### src/rtl/pc_gen_pkg.sv
`default_nettype none
// ============================================================================
// Module      : pc_gen_pkg
// Description : Shared types and constants for the program-counter stage.
// Revision    : 1.0 - initial release
// ============================================================================
package pc_gen_pkg;

    localparam int XLEN                            = 32;
    localparam int INSTR_BYTES                     = 4;
    localparam logic [XLEN-1:0] DEFAULT_RESET_VECTOR = 32'h0000_0000;

    typedef enum logic [1:0] {
        BOOT   = 2'd0,
        RUN    = 2'd1,
        FLUSH  = 2'd2,
        HALTED = 2'd3
    } state_t;

endpackage : pc_gen_pkg
`default_nettype wire

### src/rtl/pc_gen.sv
`default_nettype none
// ============================================================================
// Module      : pc_gen
// Description : Program-counter generator feeding fetch: sequential advance,
//               redirect with flush bubble, stall, halt and misaligned-target
//               detection. Optional issue counter enabled by PC_GEN_COUNTER_EN.
// Revision    : 1.0 - initial release
// ============================================================================
module pc_gen
    import pc_gen_pkg::*;
#(
    parameter logic [XLEN-1:0] RESET_VECTOR = DEFAULT_RESET_VECTOR,
    parameter int              FLUSH_CYCLES = 1
) (
    input  logic            clock,
    input  logic            reset,
    input  logic            enable,
    input  logic            fetch_ready,
    input  logic            stall,
    input  logic            halt,
    input  logic            redirect_valid,
    input  logic [XLEN-1:0] redirect_target,
    output logic [XLEN-1:0] pc,
    output logic            pc_valid,
`ifdef PC_GEN_COUNTER_EN
    output logic [XLEN-1:0] issue_count,
`endif
    output logic            misaligned_err
);

    localparam logic [3:0]      c_FLUSH_LAST = 4'(FLUSH_CYCLES - 1);
    localparam logic [XLEN-1:0] c_STEP       = XLEN'(INSTR_BYTES);

    state_t          r_state;
    logic [XLEN-1:0] r_pc;
    logic [3:0]      r_cnt;
    logic            r_err;

    state_t          w_state_nxt;
    logic [XLEN-1:0] w_pc_nxt;
    logic [3:0]      w_cnt_nxt;
    logic            w_err_nxt;
    logic            w_advance;
    logic [XLEN-1:0] w_tgt_aligned;
    logic            w_tgt_mis;

    always_ff @(posedge clock or posedge reset) begin
        if (reset) begin
            r_state <= BOOT;
            r_pc    <= RESET_VECTOR;
            r_cnt   <= 4'd0;
            r_err   <= 1'b0;
        end else if (enable) begin
            r_state <= w_state_nxt;
            r_pc    <= w_pc_nxt;
            r_cnt   <= w_cnt_nxt;
            r_err   <= w_err_nxt;
        end
    end

    always_comb begin
        w_state_nxt   = r_state;
        w_pc_nxt      = r_pc;
        w_cnt_nxt     = r_cnt;
        w_err_nxt     = r_err;
        w_advance     = 1'b0;
        w_tgt_aligned = {redirect_target[XLEN-1:2], 2'b00};
        w_tgt_mis     = |redirect_target[1:0];

        if (halt) begin
            // Halt wins over everything; inside HALTED it simply holds.
            w_state_nxt = HALTED;
        end else if (redirect_valid && !r_err) begin
            w_pc_nxt  = w_tgt_aligned;
            w_cnt_nxt = 4'd0;
            if (w_tgt_mis) begin
                w_err_nxt   = 1'b1;
                w_state_nxt = HALTED;
            end else begin
                w_state_nxt = FLUSH;
            end
        end else begin
            case (r_state)
                BOOT: w_state_nxt = RUN;
                RUN: begin
                    if (fetch_ready && !stall) begin
                        w_pc_nxt  = r_pc + c_STEP;
                        w_advance = 1'b1;
                    end
                end
                FLUSH: begin
                    if (r_cnt == c_FLUSH_LAST) begin
                        w_cnt_nxt   = 4'd0;
                        w_state_nxt = RUN;
                    end else begin
                        w_cnt_nxt = r_cnt + 4'd1;
                    end
                end
                default: w_state_nxt = r_state;
            endcase
        end
    end

`ifdef PC_GEN_COUNTER_EN
    logic [XLEN-1:0] r_issue_count;

    always_ff @(posedge clock or posedge reset) begin
        if (reset) begin
            r_issue_count <= '0;
        end else if (enable && w_advance) begin
            r_issue_count <= r_issue_count + 1'b1;
        end
    end

    assign issue_count = r_issue_count;
`endif

    assign pc             = r_pc;
    assign pc_valid       = (r_state == RUN);
    assign misaligned_err = r_err;

endmodule : pc_gen
`default_nettype wire

### config.mk
export PLATFORM = asap7
export DESIGN_NAME = pc_gen
export DESIGN_NICKNAME = d
export VERILOG_FILES = /design/src/rtl/pc_gen_pkg.sv /design/src/rtl/pc_gen.sv
export SDC_FILE = /design/constraint.sdc
export NUM_CORES = 1
export LEC_CHECK = 0
export ABC_AREA = 1
export BUFFER_PORTS_ARGS = -buffer_cell BUFx2_ASAP7_75t_R
export CORE_MARGIN = 1
export CORE_UTILIZATION = 55
export CORNER = BC
export CTS_BUF_LIST = BUFx8_ASAP7_75t_R
export CTS_CLUSTER_SIZE = 20
export DETAILED_ROUTE_END_ITERATION = 6
export GPL_ROUTABILITY_DRIVEN = 0
export PLACE_DENSITY = 0.81
export SLEW_MARGIN = 10
export SYNTH_ARGS = -nofsm -noshare
export SYNTH_HDL_FRONTEND = slang
export SYNTH_SLANG_ARGS = --single-unit
### constraint.sdc
# times in ps, capacitances in fF
create_clock -name clock -period 240 [get_ports clock]
set_input_delay 36 -clock clock [delete_from_list [all_inputs] [get_ports clock]]
set_output_delay 36 -clock clock [all_outputs]
set_load 5 [all_outputs]
### asap7_excerpts/config.mk
# Some lines of asap7/config.mk
# The design's config.mk overrides what is set with ?=.
export DONT_USE_CELLS          = *x1p*_ASAP7* *xp*_ASAP7*
export DONT_USE_CELLS          += SDF* ICG*
export MIN_ROUTING_LAYER       ?= M2
export MIN_CLK_ROUTING_LAYER   ?= M4
export MAX_ROUTING_LAYER       ?= M7
### asap7_excerpts/tech.lef
# Some lines of asap7/lef/asap7_tech_1x_201209.lef
LAYER M2
  TYPE ROUTING ;
  DIRECTION HORIZONTAL ;
  WIDTH 0.018 ;
  PITCH 0.045 0.036 ;
END M2
LAYER M3
  TYPE ROUTING ;
  DIRECTION VERTICAL ;
  PITCH 0.036 ;
  WIDTH 0.018 ;
END M3
LAYER M4
  TYPE ROUTING ;
  DIRECTION HORIZONTAL ;
  PITCH 0.048 ;
  WIDTH 0.024 ;
END M4
LAYER M5
  TYPE ROUTING ;
  DIRECTION VERTICAL ;
  PITCH 0.048 ;
  WIDTH 0.024 ;
END M5
LAYER M6
  TYPE ROUTING ;
  DIRECTION HORIZONTAL ;
  PITCH 0.064 ;
  WIDTH 0.032 ;
END M6
LAYER M7
  TYPE ROUTING ;
  DIRECTION VERTICAL ;
  PITCH 0.064 ;
  WIDTH 0.032 ;
  TYPE ROUTING ;
  DIRECTION VERTICAL ;
END M7
# Some lines of asap7/lef/asap7sc7p5t_28_R_1x_220121a.lef
SITE asap7sc7p5t
  CLASS CORE ;
  SIZE 0.054 BY 0.270 ;
END asap7sc7p5t
### asap7_excerpts/setRC.tcl
# Some lines of asap7/setRC.tcl
# kohm/um and fF/um, for estimates until the routed wires are extracted.
set_layer_rc -layer M2 -resistance 4.62311E-02 -capacitance 1.84542E-01
set_layer_rc -layer M3 -resistance 3.63251E-02 -capacitance 1.53955E-01
set_layer_rc -layer M4 -resistance 2.03083E-02 -capacitance 1.89434E-01
set_layer_rc -layer M5 -resistance 1.93005E-02 -capacitance 1.71593E-01
set_layer_rc -layer M6 -resistance 1.18619E-02 -capacitance 1.76146E-01
set_layer_rc -layer M7 -resistance 1.25311E-02 -capacitance 1.47030E-01
set_wire_rc -signal -resistance 3.23151E-02 -capacitance 1.73323E-01
set_wire_rc -clock -resistance 5.13971E-02 -capacitance 1.44549E-01
### asap7_excerpts/cells.lib
/* An excerpt, not the whole library; the values are those that the flow read. It holds, for a
   selection of cell families, the type with the most instances after synthesis of run 1. Some cells
   of the worst setup path after synthesis of run 1 are included. Delay tables are given for some
   arcs of that path. The other tables are samples, cut to their first index points. Units and
   nominal conditions, the same in each file, are given once. Everything else is left out. */
/* asap7/lib/NLDM/asap7sc7p5t_INVBUF_RVT_FF_nldm_220122.lib.gz */
library (asap7sc7p5t_INVBUF_RVT_FF_nldm_211120) {
  delay_model : table_lookup;
  capacitive_load_unit (1,ff);
  leakage_power_unit : "1pW";
  time_unit : "1ps";
  voltage_unit : "1V";
  nom_temperature : 0;
  nom_voltage : 0.77;
  operating_conditions (PVT_0P77V_0C) {
    process : 1;
    temperature : 0;
    voltage : 0.77;
  }
  cell (INVx1_ASAP7_75t_R) {
    area : 0.04374;
    leakage_power () {
      value : 32.6162;
    }
    pin (Y) {
      direction : output;
      function : "!A";
      max_capacitance : 46.08;
    }
    pin (A) {
      direction : input;
      capacitance : 0.683716;
      rise_capacitance : 0.683678;
      fall_capacitance : 0.683716;
    }
  }
}
/* asap7/lib/NLDM/asap7sc7p5t_OA_RVT_FF_nldm_211120.lib.gz */
library (asap7sc7p5t_OA_RVT_FF_nldm_211120) {
  lu_table_template (delay_template_7x7_x1) {
    variable_1 : input_net_transition;
    variable_2 : total_output_net_capacitance;
  }
  cell (OAI21x1_ASAP7_75t_R) {
    area : 0.11664;
    pin (Y) {
      direction : output;
      function : "(!A1 * !A2) + (!B)";
      max_capacitance : 46.08;
      timing () {
        related_pin : "A2";
        timing_sense : negative_unate;
        timing_type : combinational;
        cell_rise (delay_template_7x7_x1) {
          index_1 ("5, 10, 20, 40, 80, 160, 320");
          index_2 ("0.72, 1.44, 2.88, 5.76, 11.52, 23.04, 46.08");
          values ( \
            "7.62249, 9.5004, 13.1941, 20.5259, 35.1274, 64.3086, 122.646", \
            "8.79694, 10.7015, 14.4116, 21.754, 36.3768, 65.5727, 123.861", \
            "10.6223, 12.7978, 16.8088, 24.1873, 38.8103, 68.0325, 126.366", \
            "13.2696, 15.9262, 20.5735, 28.794, 43.4584, 72.717, 131.206", \
            "17.2274, 20.5181, 26.2519, 36.0986, 52.9224, 82.4706, 140.835", \
            "23.354, 27.4966, 34.5892, 46.7621, 66.4664, 100.974, 160.968", \
            "32.9131, 38.2257, 47.4283, 62.7154, 87.3468, 128.026, 197.173" \
          );
        }
      }
    }
    pin (A1) {
      direction : input;
      capacitance : 1.23921;
      rise_capacitance : 1.23921;
      fall_capacitance : 1.22492;
    }
    pin (A2) {
      direction : input;
      capacitance : 1.07892;
      rise_capacitance : 1.07761;
      fall_capacitance : 1.07892;
    }
    pin (B) {
      direction : input;
      capacitance : 1.37889;
      rise_capacitance : 1.37827;
      fall_capacitance : 1.37889;
    }
  }
}
/* asap7/lib/NLDM/asap7sc7p5t_SIMPLE_RVT_FF_nldm_211120.lib.gz */
library (asap7sc7p5t_SIMPLE_RVT_FF_nldm_250407) {
  lu_table_template (delay_template_7x7) {
    variable_1 : input_net_transition;
    variable_2 : total_output_net_capacitance;
  }
  power_lut_template (power_template_7x7) {
    variable_1 : input_transition_time;
    variable_2 : total_output_net_capacitance;
  }
  cell (NAND2x1_ASAP7_75t_R) {
    area : 0.08748;
    cell_leakage_power : 73.0228;
    leakage_power () {
      value : 73.0228;
    }
    pin (Y) {
      direction : output;
      function : "(!A) + (!B)";
      max_capacitance : 46.08;
      internal_power () {
        related_pin : "B";
        rise_power (power_template_7x7) {
          index_1 ("5, 10, 20");
          index_2 ("0.72, 1.44");
          values ( \
            "0.258992, 0.283162", \
            "0.236216, 0.257186", \
            "0.228164, 0.240709" \
          );
        }
      }
    }
    pin (A) {
      direction : input;
      capacitance : 1.07898;
      rise_capacitance : 1.07898;
      fall_capacitance : 1.04531;
    }
    pin (B) {
      direction : input;
      capacitance : 1.08055;
      rise_capacitance : 1.07894;
      fall_capacitance : 1.08055;
    }
  }
  cell (NAND2x2_ASAP7_75t_R) {
    area : 0.1458;
    pin (Y) {
      direction : output;
      function : "(!A) + (!B)";
      max_capacitance : 92.16;
      timing () {
        related_pin : "B";
        timing_sense : negative_unate;
        timing_type : combinational;
        cell_rise (delay_template_7x7) {
          index_1 ("5, 10, 20, 40, 80, 160, 320");
          index_2 ("1.44, 2.88, 5.76, 11.52, 23.04, 46.08, 92.16");
          values ( \
            "6.34255, 8.44249, 12.4331, 20.1678, 35.4578, 65.9191, 126.773", \
            "7.92297, 10.0419, 14.0515, 21.8378, 37.182, 67.673, 128.519", \
            "10.1703, 12.9648, 17.418, 25.23, 40.6147, 71.1516, 132.055", \
            "13.4707, 17.103, 22.9483, 32.1045, 47.5638, 78.1597, 139.102", \
            "18.4065, 23.1983, 30.8732, 42.9056, 61.3501, 92.3147, 153.208", \
            "26.0384, 32.2279, 42.4121, 58.3301, 82.613, 119.963, 181.664", \
            "38.362, 46.5426, 59.8287, 80.7345, 113.105, 162.384, 237.035" \
          );
        }
      }
    }
    pin (A) {
      direction : input;
      capacitance : 2.09909;
      rise_capacitance : 2.09909;
      fall_capacitance : 2.03619;
    }
    pin (B) {
      direction : input;
      capacitance : 2.22176;
      rise_capacitance : 2.21795;
      fall_capacitance : 2.22176;
    }
  }
  cell (NOR2x1_ASAP7_75t_R) {
    area : 0.08748;
    cell_leakage_power : 45.8729;
    leakage_power () {
      value : 45.8729;
    }
    pin (Y) {
      direction : output;
      function : "(!A * !B)";
      max_capacitance : 46.08;
    }
    pin (A) {
      direction : input;
      capacitance : 1.08944;
      rise_capacitance : 1.05275;
      fall_capacitance : 1.08944;
    }
    pin (B) {
      direction : input;
      capacitance : 1.10419;
      rise_capacitance : 1.10419;
      fall_capacitance : 1.10223;
    }
  }
  cell (NOR2x2_ASAP7_75t_R) {
    area : 0.1458;
    pin (Y) {
      direction : output;
      function : "(!A * !B)";
      max_capacitance : 92.16;
      timing () {
        related_pin : "B";
        timing_sense : negative_unate;
        timing_type : combinational;
        cell_fall (delay_template_7x7) {
          index_1 ("5, 10, 20, 40, 80, 160, 320");
          index_2 ("1.44, 2.88, 5.76, 11.52, 23.04, 46.08, 92.16");
          values ( \
            "5.86813, 7.70801, 11.1926, 17.9782, 31.4243, 58.2218, 111.784", \
            "7.20706, 9.18673, 12.7118, 19.545, 33.0224, 59.8424, 113.377", \
            "8.93499, 11.553, 15.7468, 22.679, 36.2024, 63.0602, 116.682", \
            "11.2469, 14.6501, 20.1329, 28.7236, 42.6161, 69.531, 123.135", \
            "14.3224, 18.793, 26.023, 37.358, 54.6758, 82.4575, 136.105", \
            "18.4472, 24.3319, 33.7411, 48.7668, 71.5415, 106.529, 162.142", \
            "23.7494, 31.6237, 44.0818, 63.6772, 93.9787, 140.067, 210.148" \
          );
        }
      }
    }
    pin (A) {
      direction : input;
      capacitance : 2.10831;
      rise_capacitance : 2.03878;
      fall_capacitance : 2.10831;
    }
    pin (B) {
      direction : input;
      capacitance : 2.22658;
      rise_capacitance : 2.22658;
      fall_capacitance : 2.22236;
    }
  }
}
* After elaboration in Yosys (flattened, before gate mapping) *
Cells that the tools add are included.

word-level totals
  register bits = 39
  input port bits = 39
  output and inout bits = 34
  logic and storage cells = 36

cells by class
  add/subtract/negate cells = 2
  equality and inequality tests = 3
  muxes and demuxes = 11
  bitwise gates (word level) = 1
  reduce and logical (&&, ||, !) cells = 15

operators with widths
  cell                                                              count
  32-bit 2-to-1 mux                                                 3
  32-bit by 3-bit adder with 32-bit output (second input constant)  1
  4-bit 2-to-1 mux                                                  3
  4-bit AND reduction                                               2
  2-bit 2-to-1 mux                                                  3
  3-bit AND reduction                                               2
  2-bit nonzero test                                                3
  4-bit by 1-bit adder with 4-bit output (second input constant)    1
  4-bit logical NOT                                                 1
  4-bit inequality test (second input constant)                     1
  2-bit one-hot mux with 2 select lines                             1
  4-bit nonzero test                                                1
  2-bit by 1-bit == test with 1-bit output (second input constant)  1
  2-bit == test (second input constant)                             1
  1-bit logical AND                                                 2
  1-bit logical NOT                                                 2
  2-bit logical NOT                                                 1
  2-bit OR reduction                                                1
  1-bit 2-to-1 mux                                                  1
  1-bit inverter                                                    1

* Logic depth before layout (Yosys ltp) *
Gate-level depths: netlist of run 1.

  word-level depth = 5
  depth in mapped cells = 8
  gate-level depth less buffers = 8

* Worst setup path before layout of run 1 *
Ideal clock, no wire load.

  path type = reg-to-reg
  start point = register r_pc[17] (netlist: pc[17])
  end point = register r_pc[31] (netlist: pc[31])
  setup time = 15.1 ps
  arrival time = 168.8 ps
  required time = 224.9 ps
  setup slack = 56.1 ps
  stages on the path, launching flop included = 9
  path buffers = 0
  period minus slack after synthesis = 183.9 ps
  cells stage by stage = DFFASRHQNx1 -> NOR2x1 -> NAND2x2 -> NOR2x1 -> NAND2x1 -> NOR2x2 -> NAND2x1 -> AOI21x1 -> OAI21x1

between the ends
  longest elaborated chain between the ends = 4

ends and longest elaborated chain
  what                                      RTL line      text
  start: declaration                        pc_gen.sv:35  logic [XLEN-1:0] r_pc;
  start signal: assignment                  pc_gen.sv:55  r_pc <= w_pc_nxt;
  32-bit by 3-bit adder with 32-bit output  pc_gen.sv:87  w_pc_nxt = r_pc + c_STEP;
  32-bit 2-to-1 mux                         pc_gen.sv:86  if (fetch_ready && !stall) begin
  32-bit 2-to-1 mux                         pc_gen.sv:83  case (r_state)
  32-bit 2-to-1 mux                         pc_gen.sv:73  end else if (redirect_valid && !r_err) begin

No other way between the ends. The select of a mux whose other input is x is not followed.
A chain may end at the register's enable or synchronous reset.

* Final worst setup path of run 1 *
  start point = register r_pc[2] (netlist: pc[2])
  end point = register r_pc[31] (netlist: pc[31])

Same word-level chain as after synthesis.

* Cells and area after synthesis of run 1, for the excerpt's cell types *
instances and area
  cell type         count  area (µm²)
  NAND2x1           64     5.599
  NOR2x1            53     4.636
  INVx1             53     2.318
  OAI21x1           52     6.065
  NAND2x2           7      1.021
  NOR2x2            7      1.021
  other types (23)  140    24.801
  total             376    45.460

* Slew, load and delay along the worst setup path after synthesis of run 1 *
Ideal clock, no wire load.

start of the path
  path type = reg-to-reg
  launch clock arrival = 0.0 ps

arcs
  cell type    timing arc  edge in and out  input transition (ps)  load capacitance (fF)  cell delay (ps)
  DFFASRHQNx1  CLK->QN     rise->rise       0.0                    5.02                   52.0
  NOR2x1       A->Y        rise->fall       39.6                   3.27                   22.8
  NAND2x2      B->Y        fall->rise       27.0                   2.85                   14.4
  NOR2x1       A->Y        rise->fall       17.5                   4.29                   19.4
  NAND2x1      A->Y        fall->rise       26.7                   3.30                   22.0
  NOR2x2       B->Y        rise->fall       28.1                   1.76                   10.5
  NAND2x1      B->Y        fall->rise       13.3                   1.09                   9.7
  AOI21x1      A2->Y       rise->fall       18.8                   1.08                   9.0
  OAI21x1      A2->Y       fall->rise       12.2                   0.62                   8.9

at the end point
  arrival time = 168.8 ps
  required time = 224.9 ps
  setup slack = 56.1 ps

==> run_results.csv, run 1 <==
group,metric,value,unit
outcome,status,"finished clean",
timing,rsz0062_at_grt,"false",
setup_path,critPathMaxFanout,6,
placement,dp_hpwl,748,µm
setup_path,cp-end-kind,"register",
floorplanning,die-width,11.1,µm
clocking,cts_resized,0,
logic_synthesis,synth_xor_area_share,0,%
clocking,clockRootBuffer,"BUFx8",
pwr,combPwrFrac,54.1,%
grt,gr-usage-m3,21.4,%
logic_synthesis,synth_largest_area_cell,"DFFASRHQNx1",
logic_synthesis,seq_area_frac_synth,30.9,%
clocking,worstSkewPairLatency,37,ps
logic_synthesis,synth_comb_area_leader,"simple AND/OR/NAND/NOR gates",
pwr,pwr-share-seq,33.6,%
timing,tns,0,ps
setup_path,crit_path_start_kind,"register",
clocking,clk_path_buf_depth,2,
floorplanning,io_pins,73,
finish,final_cell_mix,"BUFx2 (70), NAND2x1 (64), INVx1 (53), NOR2x1 (53), OAI21x1 (52)",
setup_path,crit_arrival,222,ps
detailed_routing,drc_errors,0,
setup_path,critPathSlowestCell,"DFFASRHQNx1",
floorplanning,initial_utilization,56.6,%
finish,nets,523,
clocking,holdBufCountCts,0,
setup_path,slowest_delay,53,ps
logic_synthesis,netlist_area,45.5,µm²
clocking,tritoncts,"built",
timing,tightest_slew,85.8,ps
floorplanning,core,80.4,µm²
floorplanning,num_rows,33,
setup_path,crit_path_frequent_cell,"NOR2x2",
grt,grt_start_max_net_pins,38,
logic_synthesis,synth_compound_area_share,27.7,%
timing,fin_skew,1.90,ps
pwr,power.switching,796,µW
finish,layout-drive-gt1-share,25.8,%
logic_synthesis,synth_cells,376,
detailed_routing,drt-pass1-iter-count,2,
pwr,p_per_area,29600,mW/mm²
grt,grt_use_m4,3.15,%
clocking,cts_max_level,2,
pwr,p_int,828,µW
grt,grt_pass1_wl,1.55,mm
logic_synthesis,synth-seq-cells,37,
placement,numPortBuffers,70,
grt,busiest_layer,"M3",
timing,layout_min_cycle_time,199,ps
flow_run,drv_cap,0,
timing,relSlewSlack,73.2,%
setup_path,cp_data_required_time,263,ps
clocking,cts.sinks,37,
detailed_routing,vias,3439,
detailed_routing,routedWlPerCell,1.67,µm
logic_synthesis,yosys-top-cells-area,"DFFASRHQNx1 (31%), OAI21x1 (13%), NAND2x1 (12%), NOR2x1 (10%), AOI21x1 (5.4%)",
logic_synthesis,yosys.area.top_type_share,30.9,%
setup_path,path_class,"reg2reg",
floorplanning,die_height,11.1,µm
setup_path,worst-path-buf-inv,0,
timing,slew_viol_final,0,
grt,grt.overflow.total,0,
detailed_routing,postRouteAntennaNets,0,
clocking,clkTransAtPathRegs,13,ps
logic_synthesis,ys_warn_count,1,
logic_synthesis,syn_avg_cell_area,0.121,µm²
finish,syn_to_final_growth,20.5,%
timing,fmax,5020,MHz
logic_synthesis,ys_types,29,
grt,grt_pass1_vias,3521,
timing,fin_crit_sh,83.0,%
timing,finalSetupViolations,0,
detailed_routing,viasPerCell,6.25,
pwr,netSwitchingFraction,49.0,%
finish,insertedDiodeCount,0,
setup_path,crit_chain,"NOR2x2, NAND2x2, NOR2x2, NAND2x2, NOR2x2, NAND2x1, AOI21x1, OAI21x1",
logic_synthesis,yosys.area_share.simple,32.8,%
timing,hold_viol,0,
clocking,post-cts-setup-buffers,0,
finish,final_common_cell,"BUFx2",
timing,fin_ws,40.8,ps
hold_path,hold_class,"in2reg",
pwr,vdd_drop_max,6230,µV
pwr,power.total,1.62,mW
grt,gr-usage-m2,18.9,%
setup_path,path_delay_family,"simple AND/OR/NAND/NOR gates",
detailed_routing,drt_wl_total,917,µm
pwr,p_leak,26.8,nW
grt,grt_use_total,9.56,%
logic_synthesis,synthAdderAreaFrac,0,%
placement,pre_cts_slack,43.7,ps
clocking,cts_buffers,5,
floorplanning,die-area,123,µm²
detailed_routing,drt_first_iter_violations,60,
pwr,p_clk_share,12.3,%
## stage by stage
| stage | cell area [µm²] | hold slack [ps] | cells | utilization, % |
|---|---|---|---|---|
| global route | 54.8 | 12.9 | 550 | 68.2 |
| global placement | 53.6 | 39.6 | 543 | 66.8 |
| floorplan | 47.1 | 38.0 | 413 | - |
| finish | 54.8 | 13.4 | 550 | 68.2 |
| CTS | 54.8 | 13.3 | 550 | 68.2 |
| detailed placement | 53.6 | 40.6 | 543 | 66.8 |
## flip-flops by register name (all words and copies together), names as in the netlist
| signal | cells |
|---|---|
| pc | 30 |
| r_cnt | 4 |
| r_state | 2 |
| misaligned_err | 1 |
## worst paths after layout
check	from	end	slack, ps	depth (start not counted)
setup / recovery	pc[2]$_DFFE_PP0P_	pc[31]$_DFFE_PP0P_	41	8
hold / removal	redirect_target[28]	pc[28]$_DFFE_PP0P_	13	3
max in group asynchronous	reset	pc[23]$_DFFE_PP0P_	193	3
hold reg to reg	r_cnt[1]$_DFFE_PP0P_	r_cnt[1]$_DFFE_PP0P_	41	1
setup reg to reg	pc[2]$_DFFE_PP0P_	pc[31]$_DFFE_PP0P_	41	8
min in group asynchronous	reset	r_cnt[0]$_DFFE_PP0P_	25	3
## cell type report
class	count	area (µm²)
clock buffers	6	1.05
clock inverters	1	0.0875
fillers	480	25.6
inverters	56	2.51
multi-input cells	267	27.5
flip-flops and latches	37	14.0
well taps	66	1.92
tie cells	39	1.71
repair buffers	78	5.98
## power groups by stage
stage | registers (mW) | logic, mW | clock network [mW]
global placement | 0.548 | 0.871 | 0
global route | 0.556 | 0.918 | 0.209
floorplan | 0.531 | 0.711 | 0
finish | 0.546 | 0.878 | 0.200
CTS | 0.547 | 0.883 | 0.201
detailed placement | 0.552 | 0.880 | 0
## cells in the mapped netlist
cell type and count:
NAND2x1 64, INVx1 53, NOR2x1 53, OAI21x1 52, DFFASRHQNx1 37, AOI21x1 21, AO21x1 18, BUFx2 9
OA21x2 8, OAI22x1 8, AND2x2 7, NAND2x2 7, NOR2x2 7, OR2x2 7, NAND3x1 4, OR4x1 4
AND3x1 3, BUFx4f 2, INVx2 2, AND4x1 1, AO22x1 1, AO31x2 1, AOI22x1 1, BUFx12f 1
BUFx3 1, BUFx4 1, INVx3 1, TIEHIx1 1, TIELOx1 1
## layer usage
metal	wire length, µm	up-vias	share of wire (%)
M2	317	1840	35
M6	0	0	0
M4	84	40	9.2
M1	-	1369	-
M5	33	0	3.6
M3	481	190	52
M7	0	-	0
## kinds of logic after synthesis
group	Yosys count
other	2
AOI/OAI and AO/OA	110
buffers and inverters	70
DFF	37
and+or+nand+nor	157
## worst register-to-register path, stage delays in order (launching register included)
cell	delay (ps)
DFFASRHQNx1	53
NOR2x2	20
NAND2x2	23
NOR2x2	21
NAND2x2	26
NOR2x2	14
NAND2x1	11
AOI21x1	9
OAI21x1	10
Power figures use the tool's default switching activity.
==> run 2, diff against run 1 <==
--- a/config.mk
+++ b/config.mk
@@ -5,16 +5,16 @@
 export SDC_FILE = /design/constraint.sdc
 export NUM_CORES = 1
 export LEC_CHECK = 0
-export ABC_AREA = 1
+export ABC_AREA = 0
 export BUFFER_PORTS_ARGS = -buffer_cell BUFx2_ASAP7_75t_R
 export CORE_MARGIN = 1
-export CORE_UTILIZATION = 55
+export CORE_UTILIZATION = 51
 export CORNER = BC
 export CTS_BUF_LIST = BUFx8_ASAP7_75t_R
 export CTS_CLUSTER_SIZE = 20
 export DETAILED_ROUTE_END_ITERATION = 6
 export GPL_ROUTABILITY_DRIVEN = 0
-export PLACE_DENSITY = 0.81
+export PLACE_DENSITY = 0.8
 export SLEW_MARGIN = 10
 export SYNTH_ARGS = -nofsm -noshare
 export SYNTH_HDL_FRONTEND = slang
==> constraint.sdc (replaced) <==
# times in ps, capacitances in fF
create_clock -name clock -period 160 [get_ports clock]
set_input_delay 24 -clock clock [delete_from_list [all_inputs] [get_ports clock]]
set_output_delay 24 -clock clock [all_outputs]
set_load 5 [all_outputs]
==> run 2 against run 1 <==
Compared with the run above: register-to-register slack got worse by 84 ps; non-clock buffer count increased by 83; sequential power decreased by 32%; clock skew increased by 0.17 ps; highest routed layer unchanged; global-route usage increased by 1.3 points; total power decreased by 31%; synthesized area decreased by 17%; the flow now finishes with violations (setup timing); wire length increased by 8.4%; cell count decreased by 0.91%.
==> run_results.csv, run 2 <==
group,metric,value,unit
outcome,status,"finished with violations",
outcome,violations,"setup timing",
floorplanning,die-width,10.6,µm
pwr,power.switching,417,µW
finish,fillers,349,
grt,grt_use_m4,4.03,%
clocking,holdBufCountCts,0,
detailed_routing,routedWlPerCell,1.82,µm
timing,rsz0062_at_grt,"true",
floorplanning,io_pins,73,
setup_path,path_class,"reg2reg",
placement,numPortBuffers,70,
timing,relSlewSlack,73.1,%
finish,largest_register_ffs,30,
logic_synthesis,yosysMostFrequentCell,"INVx1",
detailed_routing,vias,3698,
setup_path,path_delay_family,"simple AND/OR/NAND/NOR gates",
timing,slew_viol_final,0,
detailed_routing,drt_wl_total,994,µm
clocking,cts_buffers,5,
timing,fmax,4910,MHz
pwr,power.total,1.13,mW
floorplanning,initial_utilization,52.7,%
detailed_routing,drt_first_iter_violations,105,
timing,tns,-933,ps
grt,grt_pass1_vias,3436,
finish,nets,521,
clocking,clk_path_buf_depth,2,
floorplanning,core,71.9,µm²
setup_path,worst_r2r_path_depth,5,
hold_path,min_from,"redirect_target[17]",
timing,layout_min_cycle_time,204,ps
timing,hold_viol,0,
clocking,tritoncts,"built",
hold_path,min_to,"pc[17]$_DFFE_PP0P_",
timing,tightest_slew,86.0,ps
setup_path,crit_path_frequent_cell,"OR5x1",
setup_path,crit_arrival,236,ps
grt,grt.overflow.total,0,
detailed_routing,drt-pass1-iter-count,4,
clocking,worstSkewPairLatency,36,ps
finish,syn_to_final_growth,46.4,%
hold_path,hold_class,"in2reg",
setup_path,crit_chain,"OR5x1, OR4x2, OR4x1, OR5x1, AND3x2",
pwr,pwr-share-seq,33.1,%
finish,insertedDiodeCount,0,
grt,grt_pass1_wl,1.58,mm
pwr,p_leak,38.4,nW
logic_synthesis,synth_ff_type,"DFFASRHQNx1",
setup_path,cp-end-kind,"register",
clocking,clockRootBuffer,"BUFx8",
timing,fin_crit_sh,127,%
hold_path,min_path_cells,3,
detailed_routing,viasPerCell,6.79,
logic_synthesis,synth-seq-cells,37,
pwr,p_clk_share,24.3,%
setup_path,cp_data_required_time,192,ps
grt,busiest_layer,"M2",
finish,final_cell_mix,"BUFx3 (72), BUFx2 (67), INVx1 (40)",
timing,fin_skew,2.07,ps
clocking,cts_max_level,2,
pwr,netSwitchingFraction,37.0,%
finish,final-instance-count-excl-fill,545,
timing,fin_ws,-43.6,ps
finish,utilization,77.2,%
logic_synthesis,seq_area_frac_synth,37.0,%
logic_synthesis,netlist_area,37.9,µm²
logic_synthesis,syn_avg_cell_area,0.128,µm²
setup_path,r2r-end,"pc[24]$_DFFE_PP0P_",
pwr,p_int,711,µW
floorplanning,die-area,113,µm²
timing,finalSetupViolations,35,
setup_path,slowest_delay,43,ps
clocking,cts.sinks,37,
logic_synthesis,synth_commonest_cells,"INVx1 (42), DFFASRHQNx1 (37), AO21x1 (30)",
logic_synthesis,yosys-top-cells-area,"DFFASRHQNx1 (37%), AO21x1 (6.9%), OAI21x1 (5.8%), OR3x1 (5.8%), OA21x2 (5.4%)",
finish,final_common_cell,"BUFx3",
flow_run,drv_cap,0,
floorplanning,die_height,10.6,µm
logic_synthesis,ys_types,34,
detailed_routing,drc_errors,0,
grt,gr-usage-m3,22.5,%
setup_path,timing.rr.start,"pc[18]$_DFFE_PP0P_",
logic_synthesis,synthArstFlopShare,100,%
placement,dp_cells,514,
setup_path,rrSetupSlack,-44,ps
logic_synthesis,synth_cells,296,
grt,grt_use_total,10.9,%
detailed_routing,postRouteAntennaNets,0,
setup_path,critPathMaxFanout,4,
grt,gr-usage-m2,23.3,%
setup_path,worst-path-buf-inv,0,
setup_path,crit_path_start_kind,"register",
logic_synthesis,synth_largest_area_cell,"DFFASRHQNx1",
logic_synthesis,yosys.area.top_type_share,37.0,%
grt,grt_start_max_net_pins,21,
floorplanning,num_rows,31,
timing,hold-worst-slack,1.66,ps
finish,layout-drive-gt1-share,48.2,%
setup_path,critPathSlowestCell,"DFFASRHQNx1",
logic_synthesis,ys_warn_count,1,
pwr,vdd_drop_max,6790,µV
pwr,p_per_area,20300,mW/mm²
clocking,clkTransAtPathRegs,12,ps
placement,dp_hpwl,752,µm
pwr,combPwrFrac,42.6,%
==> run 2: changes by cell type after synthesis, sizes merged, moves of 6 or more <==
cell   before  now
OAI22       8    2
NAND2      71    6
AOI21      21    6
AO21       18   30
OAI21      52   19
NOR2       60    6
INV        56   42
OR3         0   28
OR5         0    6
OA21        8   20
OR4         4   15
OA211       0    6
==> run 2: per-stage QoR <==
stage / setup slack, ps / area, µm²
2_1_floorplan: -59.7 / 40.0
3_3_place_gp: -49.6 / 51.5
3_5_place_dp: -52.0 / 51.5
4_1_cts: -45.6 / 54.7
5_1_grt: -46.9 / 55.5
6_report: -43.6 / 55.5
==> run 2: worst min-delay path: stages <==
cell     delay, ps
BUFx2           11
OAI21x1          8
AOI22x1          6
==> run 2: what timing repair did <==
action	in CTS	in global routing
cloned	1	0
setup buffers	17	7
endpoints found under the setup margin	37	37
hold endpoints to repair	0	0
pin swaps	34	21
gates resized for setup	21	9
==> run 2: how the worst max path moves through the flow <==
stage               cells past startpoint  slack (ps)               start            endpoint
floorplan                               6         -60   pc[2]$_DFFE_PP0P_  pc[19]$_DFFE_PP0P_
global placement                        5         -50   pc[4]$_DFFE_PP0P_  pc[24]$_DFFE_PP0P_
detailed placement                      5         -52   pc[4]$_DFFE_PP0P_  pc[24]$_DFFE_PP0P_
CTS                                     5         -46   pc[3]$_DFFE_PP0P_  pc[24]$_DFFE_PP0P_
global route                            5         -47  pc[12]$_DFFE_PP0P_  pc[24]$_DFFE_PP0P_
finish                                  5         -44  pc[18]$_DFFE_PP0P_  pc[24]$_DFFE_PP0P_
==> run 2: routing by layer <==
| layer | vias up | routed length [µm] |
|---|---|---|
| M5 | 0 | 35 |
| M2 | 1924 | 309 |
| M3 | 334 | 495 |
| M6 | 0 | 0 |
| M4 | 40 | 153 |
| M1 | 1400 | - |
| M7 | - | 0 |
==> run 2: cells by family (layout without fill, tap and decap cells) <==
family | after synthesis | count (layout) | share of synthesized area (%)
other | 2 | 39 | 0.231
DFF | 37 | 37 | 37.0
AOI/OAI and AO/OA | 107 | 107 | 31.6
buffers and inverters | 61 | 211 | 8.77
and+or+nand+nor | 89 | 89 | 22.4
==> run 2: power by group through the flow <==
stage | sequential [mW] | combinational, mW | clock (mW)
2_1_floorplan | 0.403 | 0.259 | 0
5_1_grt | 0.376 | 0.496 | 0.286
6_report | 0.374 | 0.481 | 0.274
3_3_place_gp | 0.381 | 0.442 | 0
4_1_cts | 0.373 | 0.466 | 0.275
3_5_place_dp | 0.382 | 0.446 | 0
==> run 2: layout make-up <==
class                      instances  area [µm²]  area share, %
sequential                        37        14.0           25.3
inverter                          42        1.90           3.42
tap                               62        1.81           3.26
timing repair buffer             161        14.4           25.9
tie                               39        1.71           3.07
clock buffer                       5       0.875           1.58
clock inverter                     3       0.160          0.289
multi-input combinational        196        20.6           37.2
==> run 3, diff against run 2 <==
--- a/config.mk
+++ b/config.mk
@@ -10,7 +10,7 @@
 export CORE_MARGIN = 1
 export CORE_UTILIZATION = 51
 export CORNER = BC
-export CTS_BUF_LIST = BUFx8_ASAP7_75t_R
+export CTS_BUF_LIST = BUFx4_ASAP7_75t_R BUFx8_ASAP7_75t_R
 export CTS_CLUSTER_SIZE = 20
 export DETAILED_ROUTE_END_ITERATION = 6
 export GPL_ROUTABILITY_DRIVEN = 0
==> run 3 against run 2 <==
Compared with the run above: critical path depth unchanged; core utilization increased by 2.8 points; worst hold slack improved by 3.3 ps; via count increased by 1.7%; global-route usage about the same; clock power decreased by 21%; the run still ends with setup timing unresolved; critical path type unchanged; first-iteration DRC count increased by 1.9%.
==> run_results.csv, run 3 (synthesized netlist as in run 2, its figures left out) <==
group,metric,value,unit
outcome,status,"finished with violations",
outcome,violations,"setup timing",
finish,largest_register_ffs,30,
clocking,tritoncts,"built",
timing,tightest_slew,84.7,ps
hold_path,min_path_cells,4,
detailed_routing,wl_m3,534,µm
timing,fin_crit_sh,130,%
placement,pre_cts_slack,-52.0,ps
pwr,vdd_drop_max,6550,µV
grt,grt_use_total,10.9,%
timing,fmax,4790,MHz
detailed_routing,highest_layer,"M5",
setup_path,r2r-end,"pc[24]$_DFFE_PP0P_",
pwr,p_leak,40.7,nW
clocking,clk_path_buf_depth,2,
detailed_routing,postRouteAntennaNets,0,
setup_path,rrSetupSlack,-49,ps
setup_path,cp-end-kind,"register",
detailed_routing,route.m4.wl,152,µm
pwr,power.total,1.14,mW
floorplanning,core,71.9,µm²
detailed_routing,drt_wl_total,1.04,mm
hold_path,min_from,"redirect_target[15]",
setup_path,critPathSlowestCell,"DFFASRHQNx1",
placement,numPortBuffers,70,
floorplanning,die_height,10.6,µm
setup_path,crit_path_start_kind,"register",
setup_path,worst_r2r_path_depth,5,
detailed_routing,viasPerCell,6.68,
detailed_routing,drc_errors,0,
detailed_routing,drt_first_iter_violations,107,
grt,grt_start_max_net_pins,21,
flow_run,drv_cap,0,
grt,grt_pass1_vias,3499,
floorplanning,num_rows,31,
setup_path,cp_data_required_time,199,ps
setup_path,crit_chain,"OR5x1, OR4x2, OR4x1, OR5x1, AND3x2",
timing,fin_skew,3.02,ps
clocking,cts_max_level,2,
finish,ff_latch_area,14.0,µm²
finish,final-instance-count-excl-fill,563,
finish,postLayoutCellArea,57.5,µm²
finish,syn_to_final_growth,51.6,%
hold_path,min_to,"pc[15]$_DFFE_PP0P_",
clocking,worstSkewPairLatency,43,ps
hold_path,hold_class,"in2reg",
placement,dp_hpwl,752,µm
setup_path,path_class,"reg2reg",
timing,finalSetupViolations,37,
setup_path,crit_arrival,247,ps
pwr,p_per_area,19800,mW/mm²
floorplanning,die-area,113,µm²
timing,relSlewSlack,73.5,%
placement,placed_cell_area,51.5,µm²
finish,insertedDiodeCount,0,
grt,grt_pass1_wl,1.59,mm
clocking,cts.sinks,37,
finish,layout-drive-gt1-share,52.7,%
finish,multi_input_area,20.6,µm²
clocking,clockRootBuffer,"BUFx4",
setup_path,slowest_delay,46,ps
finish,nets,539,
detailed_routing,routedWlPerCell,1.85,µm
floorplanning,die-width,10.6,µm
timing,fin_ws,-48.7,ps
setup_path,timing.rr.start,"pc[18]$_DFFE_PP0P_",
setup_path,cp-startpoint,"pc[18]$_DFFE_PP0P_",
floorplanning,io_pins,73,
timing,slew_viol_final,0,
finish,final_cell_mix,"BUFx3 (94), BUFx2 (57), DFFASRHQNx1 (37), TIEHIx1 (37), AO21x1 (29)",
timing,tns,-1002,ps
detailed_routing,wl_m2,324,µm
grt,grt.overflow.total,0,
timing,layout_min_cycle_time,209,ps
finish,fillers,320,
timing,rsz0062_at_grt,"true",
setup_path,crit_path_frequent_cell,"OR5x1",
setup_path,critPathMaxFanout,4,
clocking,clkTransAtPathRegs,18,ps
detailed_routing,drt-pass1-iter-count,4,
placement,dp_cells,514,
floorplanning,initial_utilization,52.7,%
timing,hold_viol,0,
clocking,cts_buffers,5,
finish,final_common_cell,"BUFx3",
detailed_routing,vias,3760,
==> run 3: through the flow <==
stage,hold slack [ps],util [%]
after floorplan,22.0,-
after global placement,40.5,71.7
after detailed placement,40.7,71.7
after CTS,5.46,76.6
after global routing,5.29,80.0
final,5.00,80.0
==> run 3: final cells by class <==
type / instances / share of cell area [%]
tie: 39 / 2.97
timing repair buffer: 179 / 28.6
clock inverter: 2 / 0.203
sequential: 37 / 24.4
clock buffer: 6 / 1.07
inverter: 42 / 3.68
multi-input combinational: 196 / 35.9
tap: 62 / 3.15
==> run 3: critical path, delay by kind of cell, from the launching register on <==
family	cells	cell delay, ps
DFF	1	46
and+or+nand+nor	5	158
==> run 3: repair_timing <==
| item | in CTS | in global routing |
|---|---|---|
| setup buffers | 18 | 24 |
| endpoints found under the setup margin | 41 | 59 |
| gates resized for setup | 26 | 49 |
| endpoints found under the hold margin | 16 | 0 |
| hold buffers | 7 | 0 |
| pin swaps | 31 | 23 |
| gates cloned | 1 | 0 |
==> run 3: worst max path at each step <==
stage | end | slack, ps | cells after the start
detailed placement | pc[24]$_DFFE_PP0P_ | -52 | 5
finish | pc[24]$_DFFE_PP0P_ | -49 | 5
CTS | pc[24]$_DFFE_PP0P_ | -46 | 5
floorplan | pc[19]$_DFFE_PP0P_ | -60 | 6
global placement | pc[24]$_DFFE_PP0P_ | -50 | 5
global route | pc[24]$_DFFE_PP0P_ | -49 | 5
==> run 3: per-layer routing <==
| layer | GRT usage (%) | vias to the layer above |
|---|---|---|
| M3 | 22.7 | 334 |
| M5 | 3.13 | 0 |
| M1 | - | 1436 |
| M4 | 3.99 | 41 |
| M7 | 0 | - |
| M6 | 0 | 0 |
| M2 | 23.4 | 1949 |
==> run 3: power breakdown <==
part           internal (mW)  switching [mW]
Sequential             0.337          0.0359
Combinational          0.275           0.275
Clock                 0.0938           0.124
